===== src/rtl/conv_result_reader_if.sv =====
// -----------------------------------------------------------------------------
// conv_result_reader_if
// Bus bundle between the convolution result reader, its three filter-result
// banks and the downstream stream consumer.
//   rd_addr0/1/2  : read addresses to banks 0/1/2 (always equal)
//   rd_data0/1/2  : registered bank read data, valid one cycle after address
//   out_data0/1/2 : streamed filter results, one per bank
//   out_valid     : out_data*/out_last valid
//   out_ready     : consumer accepts; transfer when out_valid & out_ready
//   out_last      : current beat carries the final address
// master = reader side, slave = bank/consumer side.
// -----------------------------------------------------------------------------
interface conv_result_reader_if #(
    parameter int RESULT_WIDTH = 22,
    parameter int ADDR_WIDTH   = 18
);
    logic [ADDR_WIDTH-1:0]   rd_addr0, rd_addr1, rd_addr2;
    logic [RESULT_WIDTH-1:0] rd_data0, rd_data1, rd_data2;
    logic [RESULT_WIDTH-1:0] out_data0, out_data1, out_data2;
    logic                    out_valid;
    logic                    out_ready;
    logic                    out_last;

    modport master (
        output rd_addr0, rd_addr1, rd_addr2,
        input  rd_data0, rd_data1, rd_data2,
        output out_data0, out_data1, out_data2,
        output out_valid, out_last,
        input  out_ready
    );

    modport slave (
        input  rd_addr0, rd_addr1, rd_addr2,
        output rd_data0, rd_data1, rd_data2,
        input  out_data0, out_data1, out_data2,
        input  out_valid, out_last,
        output out_ready
    );
endinterface


===== src/rtl/conv_result_reader.sv =====
// -----------------------------------------------------------------------------
// conv_result_reader
// Drains OUTPUT_SIZE results from three filter banks in lockstep and streams
// them out through a 2-entry FIFO with valid/ready flow control.
//   clk   : clock, all logic on the rising edge
//   rst_n : asynchronous active-low reset
//   start : begin a full drain (only looked at in IDLE)
//   busy  : high whenever the FSM is not IDLE
//   done  : one-cycle pulse after the final transfer
//   bus   : read/stream bundle (see conv_result_reader_if)
// -----------------------------------------------------------------------------
module conv_result_reader #(
    parameter int DATA_WIDTH   = 8,
    parameter int RESULT_WIDTH = 2*DATA_WIDTH+6,
    parameter int OUTPUT_SIZE  = 222*222,
    parameter int ADDR_WIDTH   = 18
) (
    input  logic                  clk,
    input  logic                  rst_n,
    input  logic                  start,
    output logic                  busy,
    output logic                  done,
    conv_result_reader_if.master  bus
);
    typedef enum logic [1:0] {IDLE, READ, DRAIN} state_t;

    localparam logic [ADDR_WIDTH-1:0] LAST_ADDR = ADDR_WIDTH'(OUTPUT_SIZE - 1);

    state_t                       r_state, w_state_next;
    logic [ADDR_WIDTH-1:0]        r_addr_next;   // next address to issue
    logic [ADDR_WIDTH-1:0]        r_addr_last;   // last address issued
    logic                         r_inflight;    // a read was issued last cycle
    logic                         r_inflight_last;
    logic [1:0]                   r_fifo_last;
    logic                         r_wr_ptr, r_rd_ptr;
    logic [1:0]                   r_count;
    logic                         r_done;

    logic [2:0][RESULT_WIDTH-1:0] w_rd_data;
    logic [2:0][RESULT_WIDTH-1:0] w_head;
    logic                         w_valid, w_pop, w_head_last;
    logic                         w_issue, w_issue_last;
    logic [2:0]                   w_pending;
    logic [ADDR_WIDTH-1:0]        w_rd_addr;

    assign w_rd_data[0] = bus.rd_data0;
    assign w_rd_data[1] = bus.rd_data1;
    assign w_rd_data[2] = bus.rd_data2;

    assign w_valid     = (r_count != 2'd0);
    assign w_pop       = w_valid & bus.out_ready;
    assign w_head_last = r_fifo_last[r_rd_ptr];

    // Slots that will be committed after this edge: held entries plus the
    // read landing now, minus the beat leaving now. A new read is allowed
    // only while that total leaves room for it, so the FIFO can never overflow.
    assign w_pending    = 3'(r_count) + 3'(r_inflight) - 3'(w_pop);
    assign w_issue      = (r_state == READ) && (w_pending < 3'd2);
    assign w_issue_last = w_issue && (r_addr_next == LAST_ADDR);

    // The address shown is the one being issued this cycle; otherwise the
    // previous one is held so the banks see a stable address while stalled.
    assign w_rd_addr = w_issue            ? r_addr_next :
                       (r_state == IDLE)  ? '0          : r_addr_last;

    assign bus.rd_addr0 = w_rd_addr;
    assign bus.rd_addr1 = w_rd_addr;
    assign bus.rd_addr2 = w_rd_addr;

    // Per-channel FIFO storage; written only on the edge after an issued read.
    generate
        for (genvar gi = 0; gi < 3; gi++) begin : g_ch
            logic [RESULT_WIDTH-1:0] r_mem [0:1];
            always_ff @(posedge clk or negedge rst_n) begin
                if (!rst_n) begin
                    r_mem[0] <= '0;
                    r_mem[1] <= '0;
                end else if (r_inflight) begin
                    r_mem[r_wr_ptr] <= w_rd_data[gi];
                end
            end
            assign w_head[gi] = r_mem[r_rd_ptr];
        end
    endgenerate

    assign bus.out_data0 = w_head[0];
    assign bus.out_data1 = w_head[1];
    assign bus.out_data2 = w_head[2];
    assign bus.out_valid = w_valid;
    assign bus.out_last  = w_valid & w_head_last;

    always_ff @(posedge clk or negedge rst_n) begin
        if (!rst_n) begin
            r_state         <= IDLE;
            r_addr_next     <= '0;
            r_addr_last     <= '0;
            r_inflight      <= 1'b0;
            r_inflight_last <= 1'b0;
            r_fifo_last     <= 2'b00;
            r_wr_ptr        <= 1'b0;
            r_rd_ptr        <= 1'b0;
            r_count         <= 2'd0;
            r_done          <= 1'b0;
        end else begin
            r_state         <= w_state_next;
            r_done          <= (r_state == DRAIN) && w_pop && w_head_last;
            r_inflight      <= w_issue;
            r_inflight_last <= w_issue_last;
            if (r_state == IDLE) begin
                r_addr_next <= '0;
                r_addr_last <= '0;
            end else if (w_issue) begin
                r_addr_last <= r_addr_next;
                r_addr_next <= r_addr_next + 1'b1;
            end
            if (r_inflight) begin
                r_fifo_last[r_wr_ptr] <= r_inflight_last;
                r_wr_ptr              <= ~r_wr_ptr;
            end
            if (w_pop) begin
                r_rd_ptr <= ~r_rd_ptr;
            end
            r_count <= r_count + {1'b0, r_inflight} - {1'b0, w_pop};
        end
    end

    always_comb begin
        w_state_next = r_state;
        busy         = (r_state != IDLE);
        done         = r_done;
        case (r_state)
            IDLE:    if (start)                 w_state_next = READ;
            READ:    if (w_issue_last)          w_state_next = DRAIN;
            DRAIN:   if (w_pop && w_head_last)  w_state_next = IDLE;
            default:                            w_state_next = IDLE;
        endcase
    end
endmodule


===== src/flat_wrapper.sv =====
// flat-port wrapper written by rule: the top's interface ports become plain ports
module conv_result_reader_flat 
#(
    parameter int DATA_WIDTH   = 8,
    parameter int RESULT_WIDTH = 2*DATA_WIDTH+6,
    parameter int OUTPUT_SIZE  = 222*222,
    parameter int ADDR_WIDTH   = 18
)
  (clk, rst_n, start, busy, done, bus_rd_addr0, bus_rd_addr1, bus_rd_addr2, bus_rd_data0, bus_rd_data1, bus_rd_data2, bus_out_data0, bus_out_data1, bus_out_data2, bus_out_valid, bus_out_last, bus_out_ready);
  conv_result_reader_if #(.RESULT_WIDTH(RESULT_WIDTH), .ADDR_WIDTH(ADDR_WIDTH)) bus_i ();
  input  logic clk;
  input  logic rst_n;
  input  logic start;
  output logic busy;
  output logic done;
  output wire logic [$bits(bus_i.rd_addr0)-1:0] bus_rd_addr0;
  output wire logic [$bits(bus_i.rd_addr1)-1:0] bus_rd_addr1;
  output wire logic [$bits(bus_i.rd_addr2)-1:0] bus_rd_addr2;
  input wire logic [$bits(bus_i.rd_data0)-1:0] bus_rd_data0;
  input wire logic [$bits(bus_i.rd_data1)-1:0] bus_rd_data1;
  input wire logic [$bits(bus_i.rd_data2)-1:0] bus_rd_data2;
  output wire logic [$bits(bus_i.out_data0)-1:0] bus_out_data0;
  output wire logic [$bits(bus_i.out_data1)-1:0] bus_out_data1;
  output wire logic [$bits(bus_i.out_data2)-1:0] bus_out_data2;
  output wire logic [$bits(bus_i.out_valid)-1:0] bus_out_valid;
  output wire logic [$bits(bus_i.out_last)-1:0] bus_out_last;
  input wire logic [$bits(bus_i.out_ready)-1:0] bus_out_ready;
  assign bus_rd_addr0 = bus_i.rd_addr0;
  assign bus_rd_addr1 = bus_i.rd_addr1;
  assign bus_rd_addr2 = bus_i.rd_addr2;
  assign bus_i.rd_data0 = bus_rd_data0;
  assign bus_i.rd_data1 = bus_rd_data1;
  assign bus_i.rd_data2 = bus_rd_data2;
  assign bus_out_data0 = bus_i.out_data0;
  assign bus_out_data1 = bus_i.out_data1;
  assign bus_out_data2 = bus_i.out_data2;
  assign bus_out_valid = bus_i.out_valid;
  assign bus_out_last = bus_i.out_last;
  assign bus_i.out_ready = bus_out_ready;
  conv_result_reader #(.DATA_WIDTH(DATA_WIDTH), .RESULT_WIDTH(RESULT_WIDTH), .OUTPUT_SIZE(OUTPUT_SIZE), .ADDR_WIDTH(ADDR_WIDTH)) u_core (.clk(clk), .rst_n(rst_n), .start(start), .busy(busy), .done(done), .bus(bus_i));
endmodule

===== config.mk =====
export PLATFORM = asap7
export DESIGN_NAME = conv_result_reader_flat
export DESIGN_NICKNAME = d
export VERILOG_FILES = /design/src/rtl/conv_result_reader_if.sv /design/src/rtl/conv_result_reader.sv /design/src/flat_wrapper.sv
export SDC_FILE = /design/constraint.sdc
export NUM_CORES = 1
export LEC_CHECK = 0
export BUFFER_PORTS_ARGS = -buffer_cell BUFx4_ASAP7_75t_R
export CAP_MARGIN = 10
export CORE_ASPECT_RATIO = 0.5
export CORE_MARGIN = 2.5
export CORE_UTILIZATION = 60
export CORNER = TC
export DETAILED_ROUTE_END_ITERATION = 7
export PLACE_DENSITY = 0.86
export SLEW_MARGIN = 0
export SYNTH_ARGS = -nofsm -noshare
export SYNTH_HDL_FRONTEND = slang
export SYNTH_SLANG_ARGS = --single-unit

===== constraint.sdc =====
# times in ps, capacitances in fF
create_clock -name clk -period 845 [get_ports clk]
set_clock_uncertainty 5 [all_clocks]
set_input_delay 169 -clock clk [delete_from_list [all_inputs] [get_ports clk]]
set_output_delay 169 -clock clk [all_outputs]
set_load 5 [all_outputs]

===== asap7_excerpts/config.mk =====
# From asap7/config.mk (excerpt)
# A value set with ?= is a default, which the design's own settings replace.
export DONT_USE_CELLS          = *x1p*_ASAP7* *xp*_ASAP7*
export DONT_USE_CELLS          += SDF* ICG*
export MIN_ROUTING_LAYER       ?= M2
export MIN_CLK_ROUTING_LAYER   ?= M4
export MAX_ROUTING_LAYER       ?= M7

===== asap7_excerpts/tech.lef =====
# From asap7/lef/asap7_tech_1x_201209.lef (excerpt)
LAYER M2
  TYPE ROUTING ;
  DIRECTION HORIZONTAL ;
  WIDTH 0.018 ;
  PITCH 0.045 0.036 ;
END M2
LAYER M3
  TYPE ROUTING ;
  DIRECTION VERTICAL ;
  PITCH 0.036 ;
  WIDTH 0.018 ;
END M3
LAYER M4
  TYPE ROUTING ;
  DIRECTION HORIZONTAL ;
  PITCH 0.048 ;
  WIDTH 0.024 ;
END M4
LAYER M5
  TYPE ROUTING ;
  DIRECTION VERTICAL ;
  PITCH 0.048 ;
  WIDTH 0.024 ;
END M5
LAYER M6
  TYPE ROUTING ;
  DIRECTION HORIZONTAL ;
  PITCH 0.064 ;
  WIDTH 0.032 ;
END M6
LAYER M7
  TYPE ROUTING ;
  DIRECTION VERTICAL ;
  PITCH 0.064 ;
  WIDTH 0.032 ;
  TYPE ROUTING ;
  DIRECTION VERTICAL ;
END M7
# From asap7/lef/asap7sc7p5t_28_R_1x_220121a.lef (excerpt)
SITE asap7sc7p5t
  CLASS CORE ;
  SIZE 0.054 BY 0.270 ;
END asap7sc7p5t

===== asap7_excerpts/setRC.tcl =====
# From asap7/setRC.tcl (excerpt)
# Resistance in kohm and capacitance in fF, per um of wire. Final timing uses extracted values instead.
set_layer_rc -layer M2 -resistance 4.62311E-02 -capacitance 1.84542E-01
set_layer_rc -layer M3 -resistance 3.63251E-02 -capacitance 1.53955E-01
set_layer_rc -layer M4 -resistance 2.03083E-02 -capacitance 1.89434E-01
set_layer_rc -layer M5 -resistance 1.93005E-02 -capacitance 1.71593E-01
set_layer_rc -layer M6 -resistance 1.18619E-02 -capacitance 1.76146E-01
set_layer_rc -layer M7 -resistance 1.25311E-02 -capacitance 1.47030E-01
set_wire_rc -signal -resistance 3.23151E-02 -capacitance 1.73323E-01
set_wire_rc -clock -resistance 5.13971E-02 -capacitance 1.44549E-01

===== asap7_excerpts/cells.lib =====
/* Excerpt of the cell library that the flow read, with its values unchanged. Cells: for some kinds
   of gate, the type with the most total area after synthesis (run 1). It also covers part of the
   worst setup path after layout (run 1). Some of that path's arcs have their delay table, with only
   the index points near the path's slews and loads. Of an arc's conditions, only those that set its
   delay on the path are kept. Further tables are examples, with their first few index points only.
   All files have the units and conditions of the first. Everything else is left out. */
/* asap7/lib/NLDM/asap7sc7p5t_AO_RVT_TT_nldm_211120.lib.gz */
library (asap7sc7p5t_AO_RVT_TT_nldm_211120) {
  delay_model : table_lookup;
  capacitive_load_unit (1,ff);
  leakage_power_unit : "1pW";
  time_unit : "1ps";
  voltage_unit : "1V";
  input_threshold_pct_fall : 50;
  input_threshold_pct_rise : 50;
  nom_temperature : 25;
  nom_voltage : 0.7;
  output_threshold_pct_fall : 50;
  output_threshold_pct_rise : 50;
  slew_lower_threshold_pct_fall : 10;
  slew_lower_threshold_pct_rise : 10;
  slew_upper_threshold_pct_fall : 90;
  slew_upper_threshold_pct_rise : 90;
  operating_conditions (PVT_0P7V_25C) {
    process : 1;
    temperature : 25;
    voltage : 0.7;
  }
  lu_table_template (delay_template_7x7_x1) {
    variable_1 : input_net_transition;
    variable_2 : total_output_net_capacitance;
  }
  cell (AO21x1_ASAP7_75t_R) {
    area : 0.08748;
    leakage_power () {
      value : 121.333;
    }
    pin (Y) {
      direction : output;
      function : "(A1 * A2) + (B)";
      max_capacitance : 46.08;
    }
    pin (A1) {
      direction : input;
      capacitance : 0.556025;
    }
    pin (A2) {
      direction : input;
      capacitance : 0.57002;
    }
    pin (B) {
      direction : input;
      capacitance : 0.570737;
    }
  }
  cell (AOI21x1_ASAP7_75t_R) {
    area : 0.11664;
    pin (Y) {
      direction : output;
      function : "(!A1 * !B) + (!A2 * !B)";
      max_capacitance : 23.04;
      timing () {
        related_pin : "B";
        timing_sense : negative_unate;
        timing_type : combinational;
        when : "(A1 * !A2)";
        cell_rise (delay_template_7x7_x1) {
          index_1 ("5, 10, 20");
          index_2 ("2.88, 5.76, 11.52");
          values ( \
            "18.8431, 30.0584, 52.3643", \
            "20.4118, 31.6265, 53.9589", \
            "23.5692, 34.8207, 57.2122" \
          );
        }
      }
    }
    pin (A1) {
      direction : input;
      capacitance : 1.11252;
    }
    pin (A2) {
      direction : input;
      capacitance : 0.963289;
    }
    pin (B) {
      direction : input;
      capacitance : 1.13437;
    }
  }
}
/* asap7/lib/NLDM/asap7sc7p5t_INVBUF_RVT_TT_nldm_220122.lib.gz */
library (asap7sc7p5t_INVBUF_RVT_TT_nldm_211120) {
  lu_table_template (delay_template_7x7_x1) {
    variable_1 : input_net_transition;
    variable_2 : total_output_net_capacitance;
  }
  cell (BUFx4_ASAP7_75t_R) {
    area : 0.10206;
    pin (Y) {
      direction : output;
      function : "A";
      max_capacitance : 184.32;
      timing () {
        related_pin : "A";
        timing_sense : positive_unate;
        timing_type : combinational;
        cell_rise (delay_template_7x7_x1) {
          index_1 ("20, 40");
          index_2 ("2.88, 5.76");
          values ( \
            "28.9771, 32.7854", \
            "35.6106, 39.4194" \
          );
        }
      }
    }
    pin (A) {
      direction : input;
      capacitance : 0.538751;
    }
  }
  cell (INVx1_ASAP7_75t_R) {
    area : 0.04374;
    pin (Y) {
      direction : output;
      function : "!A";
      max_capacitance : 46.08;
      timing () {
        related_pin : "A";
        timing_sense : negative_unate;
        timing_type : combinational;
        cell_fall (delay_template_7x7_x1) {
          index_1 ("5, 10, 20, 40");
          index_2 ("5.76, 11.52, 23.04, 46.08");
          values ( \
            "22.4237, 41.1426, 78.379, 153.031", \
            "24.1492, 42.761, 80.0613, 154.617", \
            "27.697, 46.399, 83.5346, 158.105", \
            "35.049, 53.655, 90.7296, 165.181" \
          );
        }
      }
    }
    pin (A) {
      direction : input;
      capacitance : 0.619928;
    }
  }
}
/* asap7/lib/NLDM/asap7sc7p5t_OA_RVT_TT_nldm_211120.lib.gz */
library (asap7sc7p5t_OA_RVT_TT_nldm_211120) {
  lu_table_template (delay_template_7x7_x1) {
    variable_1 : input_net_transition;
    variable_2 : total_output_net_capacitance;
  }
  cell (OA21x2_ASAP7_75t_R) {
    area : 0.10206;
    leakage_power () {
      value : 177.822;
    }
    pin (Y) {
      direction : output;
      function : "(A1 * B) + (A2 * B)";
      max_capacitance : 92.16;
      timing () {
        related_pin : "A2";
        timing_sense : positive_unate;
        timing_type : combinational;
        cell_fall (delay_template_7x7_x1) {
          index_1 ("5, 10, 20");
          index_2 ("1.44, 2.88");
          values ( \
            "23.7496, 27.2029", \
            "25.1128, 28.5773", \
            "28.2634, 31.7266" \
          );
        }
      }
    }
    pin (A1) {
      direction : input;
      capacitance : 0.554684;
    }
    pin (A2) {
      direction : input;
      capacitance : 0.584891;
    }
    pin (B) {
      direction : input;
      capacitance : 0.572654;
    }
  }
  cell (OAI21x1_ASAP7_75t_R) {
    area : 0.11664;
    pin (Y) {
      direction : output;
      function : "(!A1 * !A2) + (!B)";
      max_capacitance : 46.08;
      timing () {
        related_pin : "B";
        timing_sense : negative_unate;
        timing_type : combinational;
        when : "(!A1 * A2)";
        cell_rise (delay_template_7x7_x1) {
          index_1 ("10, 20, 40");
          index_2 ("1.44, 2.88");
          values ( \
            "9.22537, 12.1412", \
            "12.2765, 15.8883", \
            "16.5399, 21.5145" \
          );
        }
      }
    }
    pin (A1) {
      direction : input;
      capacitance : 1.1124;
    }
    pin (A2) {
      direction : input;
      capacitance : 0.952497;
    }
    pin (B) {
      direction : input;
      capacitance : 1.25069;
    }
  }
}
/* asap7/lib/NLDM/asap7sc7p5t_SEQ_RVT_TT_nldm_220123.lib */
library (asap7sc7p5t_SEQ_RVT_TT_nldm_220123) {
  power_lut_template (passive_power_template_7x1) {
    variable_1 : input_transition_time;
  }
  cell (DFFASRHQNx1_ASAP7_75t_R) {
    area : 0.37908;
    leakage_power () {
      value : 288.555;
    }
    pin (QN) {
      direction : output;
      function : "IQN";
      max_capacitance : 46.08;
    }
    pin (CLK) {
      direction : input;
      capacitance : 0.462899;
      internal_power () {
        when : "(!D * !RESETN * !SETN * !QN)";
        rise_power (passive_power_template_7x1) {
          index_1 ("5, 10, 20");
          values ( \
            "0.267014, 0.264108, 0.259228" \
          );
        }
      }
    }
    pin (D) {
      direction : input;
      capacitance : 0.561679;
    }
    pin (RESETN) {
      direction : input;
      capacitance : 0.73979;
    }
    pin (SETN) {
      direction : input;
      capacitance : 1.07945;
    }
    ff (IQN,IQNN) {
      clear : "!SETN";
      clocked_on : "CLK";
      next_state : "!D";
      preset : "!RESETN";
    }
  }
}
/* asap7/lib/NLDM/asap7sc7p5t_SIMPLE_RVT_TT_nldm_211120.lib.gz */
library (asap7sc7p5t_SIMPLE_RVT_TT_nldm_211120) {
  lu_table_template (delay_template_7x7_x1) {
    variable_1 : input_net_transition;
    variable_2 : total_output_net_capacitance;
  }
  power_lut_template (power_template_7x7_x1) {
    variable_1 : input_transition_time;
    variable_2 : total_output_net_capacitance;
  }
  cell (NOR2x1_ASAP7_75t_R) {
    area : 0.08748;
    leakage_power () {
      value : 82.0628;
    }
    pin (Y) {
      direction : output;
      function : "(!A * !B)";
      max_capacitance : 46.08;
      internal_power () {
        related_pin : "B";
        rise_power (power_template_7x7_x1) {
          index_1 ("5, 10, 20");
          index_2 ("0.72, 1.44");
          values ( \
            "0.228081, 0.232551", \
            "0.22085, 0.227728", \
            "0.215885, 0.21955" \
          );
        }
      }
    }
    pin (A) {
      direction : input;
      capacitance : 1.00136;
    }
    pin (B) {
      direction : input;
      capacitance : 1.01718;
    }
  }
  cell (OR2x2_ASAP7_75t_R) {
    area : 0.08748;
    pin (Y) {
      direction : output;
      function : "(A) + (B)";
      max_capacitance : 92.16;
      timing () {
        related_pin : "A";
        timing_sense : positive_unate;
        timing_type : combinational;
        cell_rise (delay_template_7x7_x1) {
          index_1 ("40, 80, 160");
          index_2 ("1.44, 2.88, 5.76");
          values ( \
            "29.8404, 33.2585, 39.3659", \
            "38.0545, 41.5903, 47.7519", \
            "49.3226, 53.1537, 59.5114" \
          );
        }
      }
    }
    pin (A) {
      direction : input;
      capacitance : 0.506717;
    }
    pin (B) {
      direction : input;
      capacitance : 0.520764;
    }
  }
}

### Use of the excerpt's cells after synthesis (run 1)

Cells by type:

| cell | number | total area (um^2) |
|---|---|---|
| DFFASRHQNx1 | 179 | 67.855 |
| NOR2x1 | 134 | 11.722 |
| AO21x1 | 131 | 11.460 |
| OA21x2 | 71 | 7.246 |
| OAI21x1 | 43 | 5.016 |
| INVx1 | 76 | 3.324 |
| OR2x2 | 4 | 0.350 |
| AOI21x1 | 2 | 0.233 |
| other types (20) | 263 | 23.197 |
| all cells | 903 | 130.404 |

### Worst setup path after layout (run 1), arc by arc

Loads are pin plus wire capacitance. Wire resistance can move a delay away from a plain table lookup.

| launch | value |
|---|---|
| path kind | input to output |
| arrival at the input port | 169.0 ps |

Arcs:

| cell | pins | edges | input wire delay (ps) | input slew (ps) | fanout | output load (fF) | cell delay (ps) | arrival at the output (ps) |
|---|---|---|---|---|---|---|---|---|
| BUFx4 | A->Y | fall->fall | 0.1 | 0.3 | 8 | 5.54 | 27.9 | 196.9 |
| OA21x2 | A2->Y | fall->fall | 0.3 | 17.8 | 1 | 1.20 | 27.0 | 224.3 |
| AOI21x1 | B->Y | fall->rise | 0.1 | 11.4 | 13 | 8.76 | 42.8 | 267.2 |
| OR2x2 | A->Y | rise->rise | 2.3 | 87.5 | 2 | 1.36 | 38.9 | 308.4 |
| INVx1 | A->Y | rise->fall | 0.0 | 13.0 | 22 | 16.54 | 57.9 | 366.4 |
| OR3x1 | C->Y | fall->fall | 2.5 | 123.1 | 2 | 3.18 | 55.5 | 424.4 |
| OAI21x1 | B->Y | fall->rise | 0.4 | 31.0 | 3 | 1.98 | 16.2 | 441.0 |
| BUFx4 | A->Y | rise->rise | 0.2 | 39.8 | 1 | 5.52 | 38.7 | 479.9 |

| at the end point | value |
|---|---|
| data arrival time | 480.6 ps |
| required time | 671.0 ps |
| setup slack | 190.4 ps |

==> results.json, run 1 <==
{
  "status": "finished, violations left",
  "violations": "max-slew violations",
  "finalCritPeriodShare": 0.7747,
  "hold_buffers": 0,
  "track_usage": 0.08342,
  "worst_pin_slew_ps": 399.2,
  "cp-start-kind": "primary input",
  "fin_nets": 1265,
  "gp_congestion": 0.5196,
  "placed_area_um2": 152.8,
  "wl_m4_um": 302,
  "clock.fmax_mhz": 1528,
  "cts_resized": 0,
  "reg2reg_slack_ps": 447,
  "critPathCapture": "bus_rd_addr0[3]",
  "maxSlewHeadroom": -0.2475,
  "hp-class": "flop to flop",
  "cts.sink_count": 179,
  "sw_frac_of_total": 0.4262,
  "core_area_um2": 207.7,
  "highest-signal-layer": "M5",
  "start_util": 0.6279,
  "rr_endpoint": "u_core.g_ch[0].r_mem[42]$_DFFE_PN0P_",
  "rows": 37,
  "fin_crit_ps": 654.6,
  "drt-initial-drc-count": 243,
  "htree_levels": 4,
  "p_per_area_mw_per_mm2": 10240,
  "finalHoldWorstSlack_ps": 55.00,
  "reg2reg_depth": 5,
  "yosysSeqAreaShare": 0.5203,
  "yosysWarnings": 1,
  "setup_viol": 0,
  "clock_path_buffers": 2,
  "ys_types": 28,
  "dieHeight_um": 15.42,
  "multi_input_area_um2": 51.28,
  "grt_max_degree": 134,
  "synth_cells": 903,
  "worstSetupPathType": "primary input to output port",
  "drc": 0,
  "ir_drop_uv": 4506,
  "synthArstFlopShare": 1.000,
  "portBuffers": 193,
  "p_switching_mw": 0.6900,
  "io_pins": 194,
  "worstReg2RegStart": "u_core.r_inflight$_DFF_PN0_",
  "power.share.combinational": 0.569,
  "hpwl_um": 1969,
  "final_cell_area_um2": 158.1,
  "required_ps": 671,
  "clk_latency_ps": 86,
  "wl_m3_um": 1395,
  "wirelength_um": 2757,
  "maxCapViolCount": 0,
  "grt_pass1_wl_um": 4346,
  "vias": 8798,
  "p_int_mw": 0.9289,
  "cts_buffers": 17,
  "num-fill-cells": 1011,
  "dieArea_um2": 398.7,
  "hold_viol": 0,
  "drt_pre_antenna_iters": 4,
  "diodes": 0,
  "avgViaCountPerCell": 6.863,
  "synth-main-ff-cell": "DFFASRHQNx1",
  "layout-drive-gt1-share": 0.2765,
  "finalSetupTns_ps": 0,
  "critPathMaxFanout": 22,
  "clock_power_share": 0.130,
  "grt_pass1_vias": 8267,
  "end_kind": "output port",
  "path_clk_slew_ps": 17,
  "leakage_nw": 110.2,
  "netlist.area_leader.share": 0.5203,
  "wl_m2_um": 832,
  "synth_seq_cells": 179,
  "fin_util": 0.7614,
  "root_buffer": "BUFx4",
  "finalMaxSlewViolations": 69,
  "synth_top_cell_by_area": "DFFASRHQNx1",
  "synth_area_um2": 130.4,
  "startpoint": "bus_out_ready",
  "seqPwrFrac": 0.301,
  "regArea_um2": 67.86,
  "cts_setup_buffers": 0,
  "wl_per_cell_um": 2.151,
  "die_x_um": 25.85,
  "rsz0062_at_grt": "false",
  "postSynthAreaPerCell_um2": 0.1444,
  "worstPathArrival_ps": 481,
  "cts_tree": "built",
  "yosys-top-cells-area": "DFFASRHQNx1, NOR2x1, AO21x1",
  "grt_overflow": 0,
  "area_growth_pct": 21.27,
  "antenna_left": 0
}
==> layer usage <==
| layer | global-route usage | up-vias |
|---|---|---|
| M1 | - | 3283 |
| M2 | 0.1579 | 4769 |
| M3 | 0.1689 | 566 |
| M4 | 0.03821 | 180 |
| M5 | 0.04531 | 0 |
| M6 | 0 | 0 |
| M7 | 0 | - |
==> state kept, by name, summed over array words and instances (netlist names) <==
name                    flops
u_core.r_count              2
u_core.r_inflight           1
u_core.r_wr_ptr             1
u_core.r_addr_last         18
u_core.r_state              2
u_core.r_rd_ptr             1
u_core.g_ch.r_mem         132
u_core.r_fifo_last          2
u_core.r_inflight_last      1
u_core.r_addr_next         18
u_core.done                 1
==> cell usage after synthesis (all sizes together), types with 2 or more instances <==
library cell,number
AND3,11
XNOR2,4
OA211,3
NAND2,78
DFFASRHQN,179
AOI21,2
OR2,4
OA21,71
NOR2,134
OR3,26
AND5,2
INV,76
OAI21,43
AO21,131
OR5,5
BUF,103
AND4,3
XOR2,6
AND2,11
OR4,9
==> through the flow <==
step / instances / total power [mW] / setup WS, ps
2_1_floorplan: 1081 / 1.204 / 257.6
3_3_place_gp: 1250 / 1.402 / 201.4
3_5_place_dp: 1250 / 1.415 / 194.3
4_1_cts: 1282 / 1.624 / 193.5
5_1_grt: 1282 / 1.676 / 179.2
6_report: 1282 / 1.619 / 190.4
==> logic make-up after synthesis <==
logic type,Yosys count,share of synthesized area
AO/OA/AOI/OAI,251,0.1875
AND/OR/NAND/NOR,283,0.1933
other,1,0.0003354
flip-flops,179,0.5203
XOR/XNOR,10,0.01241
buffers and inverters,179,0.08609
==> worst min path at each step <==
stage | from | endpoint | slack [ps] | depth (start not counted)
floorplan | u_core.r_fifo_last[0]$_DFFE_PN0P_ | u_core.r_fifo_last[0]$_DFFE_PN0P_ | 52 | 1
global placement | u_core.r_fifo_last[0]$_DFFE_PN0P_ | u_core.r_fifo_last[0]$_DFFE_PN0P_ | 54 | 1
detailed placement | u_core.r_fifo_last[0]$_DFFE_PN0P_ | u_core.r_fifo_last[0]$_DFFE_PN0P_ | 55 | 1
CTS | u_core.r_fifo_last[0]$_DFFE_PN0P_ | u_core.r_fifo_last[0]$_DFFE_PN0P_ | 55 | 1
global route | u_core.r_fifo_last[0]$_DFFE_PN0P_ | u_core.r_fifo_last[0]$_DFFE_PN0P_ | 57 | 1
finish | u_core.r_fifo_last[0]$_DFFE_PN0P_ | u_core.r_fifo_last[0]$_DFFE_PN0P_ | 55 | 1
==> critical path, stage by stage <==
cell     delay (ps)
BUFx4            28
OA21x2           27
AOI21x1          43
OR2x2            39
INVx1            58
OR3x1            56
OAI21x1          16
BUFx4            39
==> placed cells by master (no fill, tap or decap), types with 26 or more instances in the layout <==
master and instances:
OA21x2 71, OAI21x1 43, DFFASRHQNx1 179, NAND2x1 78, BUFx4 193, OR3x1 26
AO21x1 131, INVx1 76, NOR2x1 134, TIEHIx1 179
==> final cells by class <==
type / instances / share of cell area
clock inverters: 6 / 0.002858
repair buffers: 198 / 0.1289
clock buffers: 26 / 0.03070
flip-flops and latches: 179 / 0.4291
multi-input cells: 544 / 0.3243
well taps: 74 / 0.01365
tie cells: 179 / 0.04951
inverters: 76 / 0.02102
==> power by group through the flow <==
stage | Combinational (mW) | Clock [mW] | Sequential (mW)
after floorplan | 0.735 | 0 | 0.470
after global placement | 0.913 | 0 | 0.489
after detailed placement | 0.922 | 0 | 0.492
after CTS | 0.925 | 0.211 | 0.488
after global routing | 0.962 | 0.219 | 0.495
final | 0.922 | 0.210 | 0.487
No activity file was read; power rests on OpenSTA's default activity.
==> run 2: changes to the inputs <==
--- a/config.mk
+++ b/config.mk
@@ -9,10 +9,10 @@
 export CAP_MARGIN = 10
 export CORE_ASPECT_RATIO = 0.5
 export CORE_MARGIN = 2.5
-export CORE_UTILIZATION = 60
+export CORE_UTILIZATION = 51
 export CORNER = TC
 export DETAILED_ROUTE_END_ITERATION = 7
-export PLACE_DENSITY = 0.86
+export PLACE_DENSITY = 0.78
 export SLEW_MARGIN = 0
 export SYNTH_ARGS = -nofsm -noshare
 export SYNTH_HDL_FRONTEND = slang
==> constraint.sdc (replaced) <==
# times in ps, capacitances in fF
create_clock -name clk -period 550 [get_ports clk]
set_clock_uncertainty 5 [all_clocks]
set_input_delay 110 -clock clk [delete_from_list [all_inputs] [get_ports clk]]
set_output_delay 110 -clock clk [all_outputs]
set_load 5 [all_outputs]
==> run 2 against run 1 <==
  * The run now ends clean
  * Clock-buffer cell count unchanged
  * First-iteration DRC count down 6.6%
  * Total power up 58%
  * Core utilization down 12 points
  * Routed wire length up 0.80%
  * Non-clock buffer count up 6
  * Critical path depth down 2
  * Global-route usage down 0.81 points
  * Cell area up 1.4%
  * Hold slack worse by 16 ps
  * Setup slack worse by 150 ps
  * Register-to-register slack worse by 270 ps
  * Critical path type is now flop to output port
  * Largest cell class unchanged
==> results.json, run 2 (same netlist as run 1, synthesis figures left out) <==
{
  "status": "finished clean",
  "regMostFlops": "u_core.g_ch.r_mem",
  "critPathMaxFanout": 37,
  "path_clk_slew_ps": 13,
  "p_switching_mw": 1.072,
  "cp_top_family": "buffers and inverters",
  "final_cell_mix": "BUFx4, DFFASRHQNx1, TIEHIx1",
  "cp-start-kind": "flop",
  "critPathBufInv": 3,
  "final_common_cell": "BUFx4",
  "setup_ws_ps": 35.66,
  "rows": 41,
  "cts_resized": 0,
  "area_growth_pct": 22.94,
  "dieHeight_um": 16.31,
  "clock.fmax_mhz": 1944,
  "clk_latency_ps": 78,
  "end_kind": "output port",
  "cts_setup_buffers": 0,
  "maxCapViolCount": 0,
  "core_area_um2": 249.9,
  "diodes": 0,
  "hold_buffers": 0,
  "setup_viol": 0,
  "antenna_left": 0,
  "finalMaxSlewViolations": 0,
  "grt_pass1_vias": 8466,
  "p_per_area_mw_per_mm2": 15940,
  "die_x_um": 27.61,
  "drt-initial-drc-count": 227,
  "seqPwrFrac": 0.291,
  "rsz0062_at_grt": "false",
  "avgViaCountPerCell": 6.752,
  "layoutNonFillerInstCount": 1294,
  "finalCritPeriodShare": 0.9352,
  "slowest_delay_ps": 66,
  "finalPower_mw": 2.556,
  "ir_drop_uv": 5778,
  "gp_congestion": 0.5434,
  "dp_cells": 1264,
  "dieArea_um2": 450.3,
  "worst_pin_slew_ps": 304.6,
  "clock_path_buffers": 2,
  "grt_max_degree": 134,
  "finalSetupTns_ps": 0,
  "worstPathArrival_ps": 399,
  "drt_pre_antenna_iters": 2,
  "wirelength_um": 2779,
  "leakage_nw": 113.4,
  "hpwl_um": 2007,
  "largestRegisters": "u_core.g_ch.r_mem (132), u_core.r_addr_last (18), u_core.r_addr_next (18)",
  "root_buffer": "BUFx8",
  "maxSlewHeadroom": 0.04816,
  "path_cells": "INVx1 -> NAND2x1 -> OR2x2 -> BUFx3 -> OAI21x1 -> BUFx4",
  "fin_nets": 1271,
  "power.share.combinational": 0.560,
  "cts.sink_count": 179,
  "io_pins": 194,
  "hold_viol": 0,
  "grt_overflow": 0,
  "layout-drive-gt1-share": 0.2789,
  "sw_frac_of_total": 0.4194,
  "wl_m2_um": 848,
  "required_ps": 435,
  "p_int_mw": 1.484,
  "post-place-ws_ps": 79.64,
  "vias": 8737,
  "fin_crit_ps": 514.3,
  "crit_slowest_cell": "DFFASRHQNx1",
  "portBuffers": 193,
  "htree_levels": 4,
  "drc": 0,
  "wl_m3_um": 1409,
  "cts_buffers": 17,
  "start_util": 0.5219,
  "hp-class": "primary input to asynchronous set/reset pin",
  "track_usage": 0.07532,
  "grt_pass1_wl_um": 4371,
  "wl_m4_um": 264,
  "largest_register_ffs": 132,
  "worstSetupPathType": "flop to output port",
  "clock_power_share": 0.150,
  "cts_tree": "built",
  "num-fill-cells": 1272,
  "wl_per_cell_um": 2.148
}
[run 2: changes by cell type in the layout (fill, tap and decap cells not counted), sizes merged]
cell,delta
INV,-2
BUF,+6
[run 2: cell type report]
type | instances | area [µm²] | area share
inverter | 76 | 3.324 | 0.02073
sequential | 179 | 67.86 | 0.4232
tap | 82 | 2.391 | 0.01491
timing repair buffer | 204 | 21.14 | 0.1319
clock inverter | 4 | 0.3062 | 0.001910
multi-input combinational | 544 | 51.28 | 0.3198
tie | 179 | 7.829 | 0.04884
clock buffer | 26 | 6.197 | 0.03865
[run 2: worst paths after layout]
check                                                       start                                    to  slack [ps]  depth (start not counted)
worst max-delay path                u_core.r_state[0]$_DFFE_PN0P_                       bus_rd_addr0[2]          36                          6
worst min-delay path                                        rst_n   u_core.g_ch[0].r_mem[8]$_DFFE_PN0P_          39                          1
worst max register to register        u_core.r_inflight$_DFF_PN0_  u_core.g_ch[0].r_mem[37]$_DFFE_PN0P_         182                          5
worst min register to register  u_core.r_fifo_last[0]$_DFFE_PN0P_     u_core.r_fifo_last[0]$_DFFE_PN0P_          54                          1
max in group asynchronous                                   rst_n     u_core.r_addr_last[3]$_DFFE_PN0P_         370                          2
min in group clk                u_core.r_fifo_last[0]$_DFFE_PN0P_     u_core.r_fifo_last[0]$_DFFE_PN0P_          54                          1
[run 2: per-layer routing]
metal  GRT usage  part of all wire  up-vias
M5       0.04179             0.092        4
M1             -                 -     3292
M2        0.1388              0.31     4714
M6             0                 0        0
M7             0                 0        -
M4       0.03042             0.095      187
M3        0.1590              0.51      540
[run 2: worst reg2reg max path, stage delays in order, from the launching register on]
cell	delay (ps)
DFFASRHQNx1	83
INVx1	35
AND2x2	86
BUFx10	69
NOR2x1	55
AO21x1	26
[run 2: power by group through the flow]
| stage | Combinational, mW | Clock (mW) | Sequential (mW) |
|---|---|---|---|
| global route | 1.50 | 0.399 | 0.754 |
| CTS | 1.44 | 0.388 | 0.744 |
| detailed placement | 1.44 | 0 | 0.750 |
| floorplan | 1.13 | 0 | 0.722 |
| finish | 1.43 | 0.383 | 0.743 |
| global placement | 1.43 | 0 | 0.745 |
[run 2: stage by stage]
stage                     cell area, µm²    util  hold WS (ps)
after floorplan                    138.2       -         51.88
after global placement             153.8  0.6156         53.97
after detailed placement           153.8  0.6156         54.94
after CTS                          160.3  0.6416         38.91
after global routing               160.3  0.6416         35.32
final                              160.3  0.6416         38.87
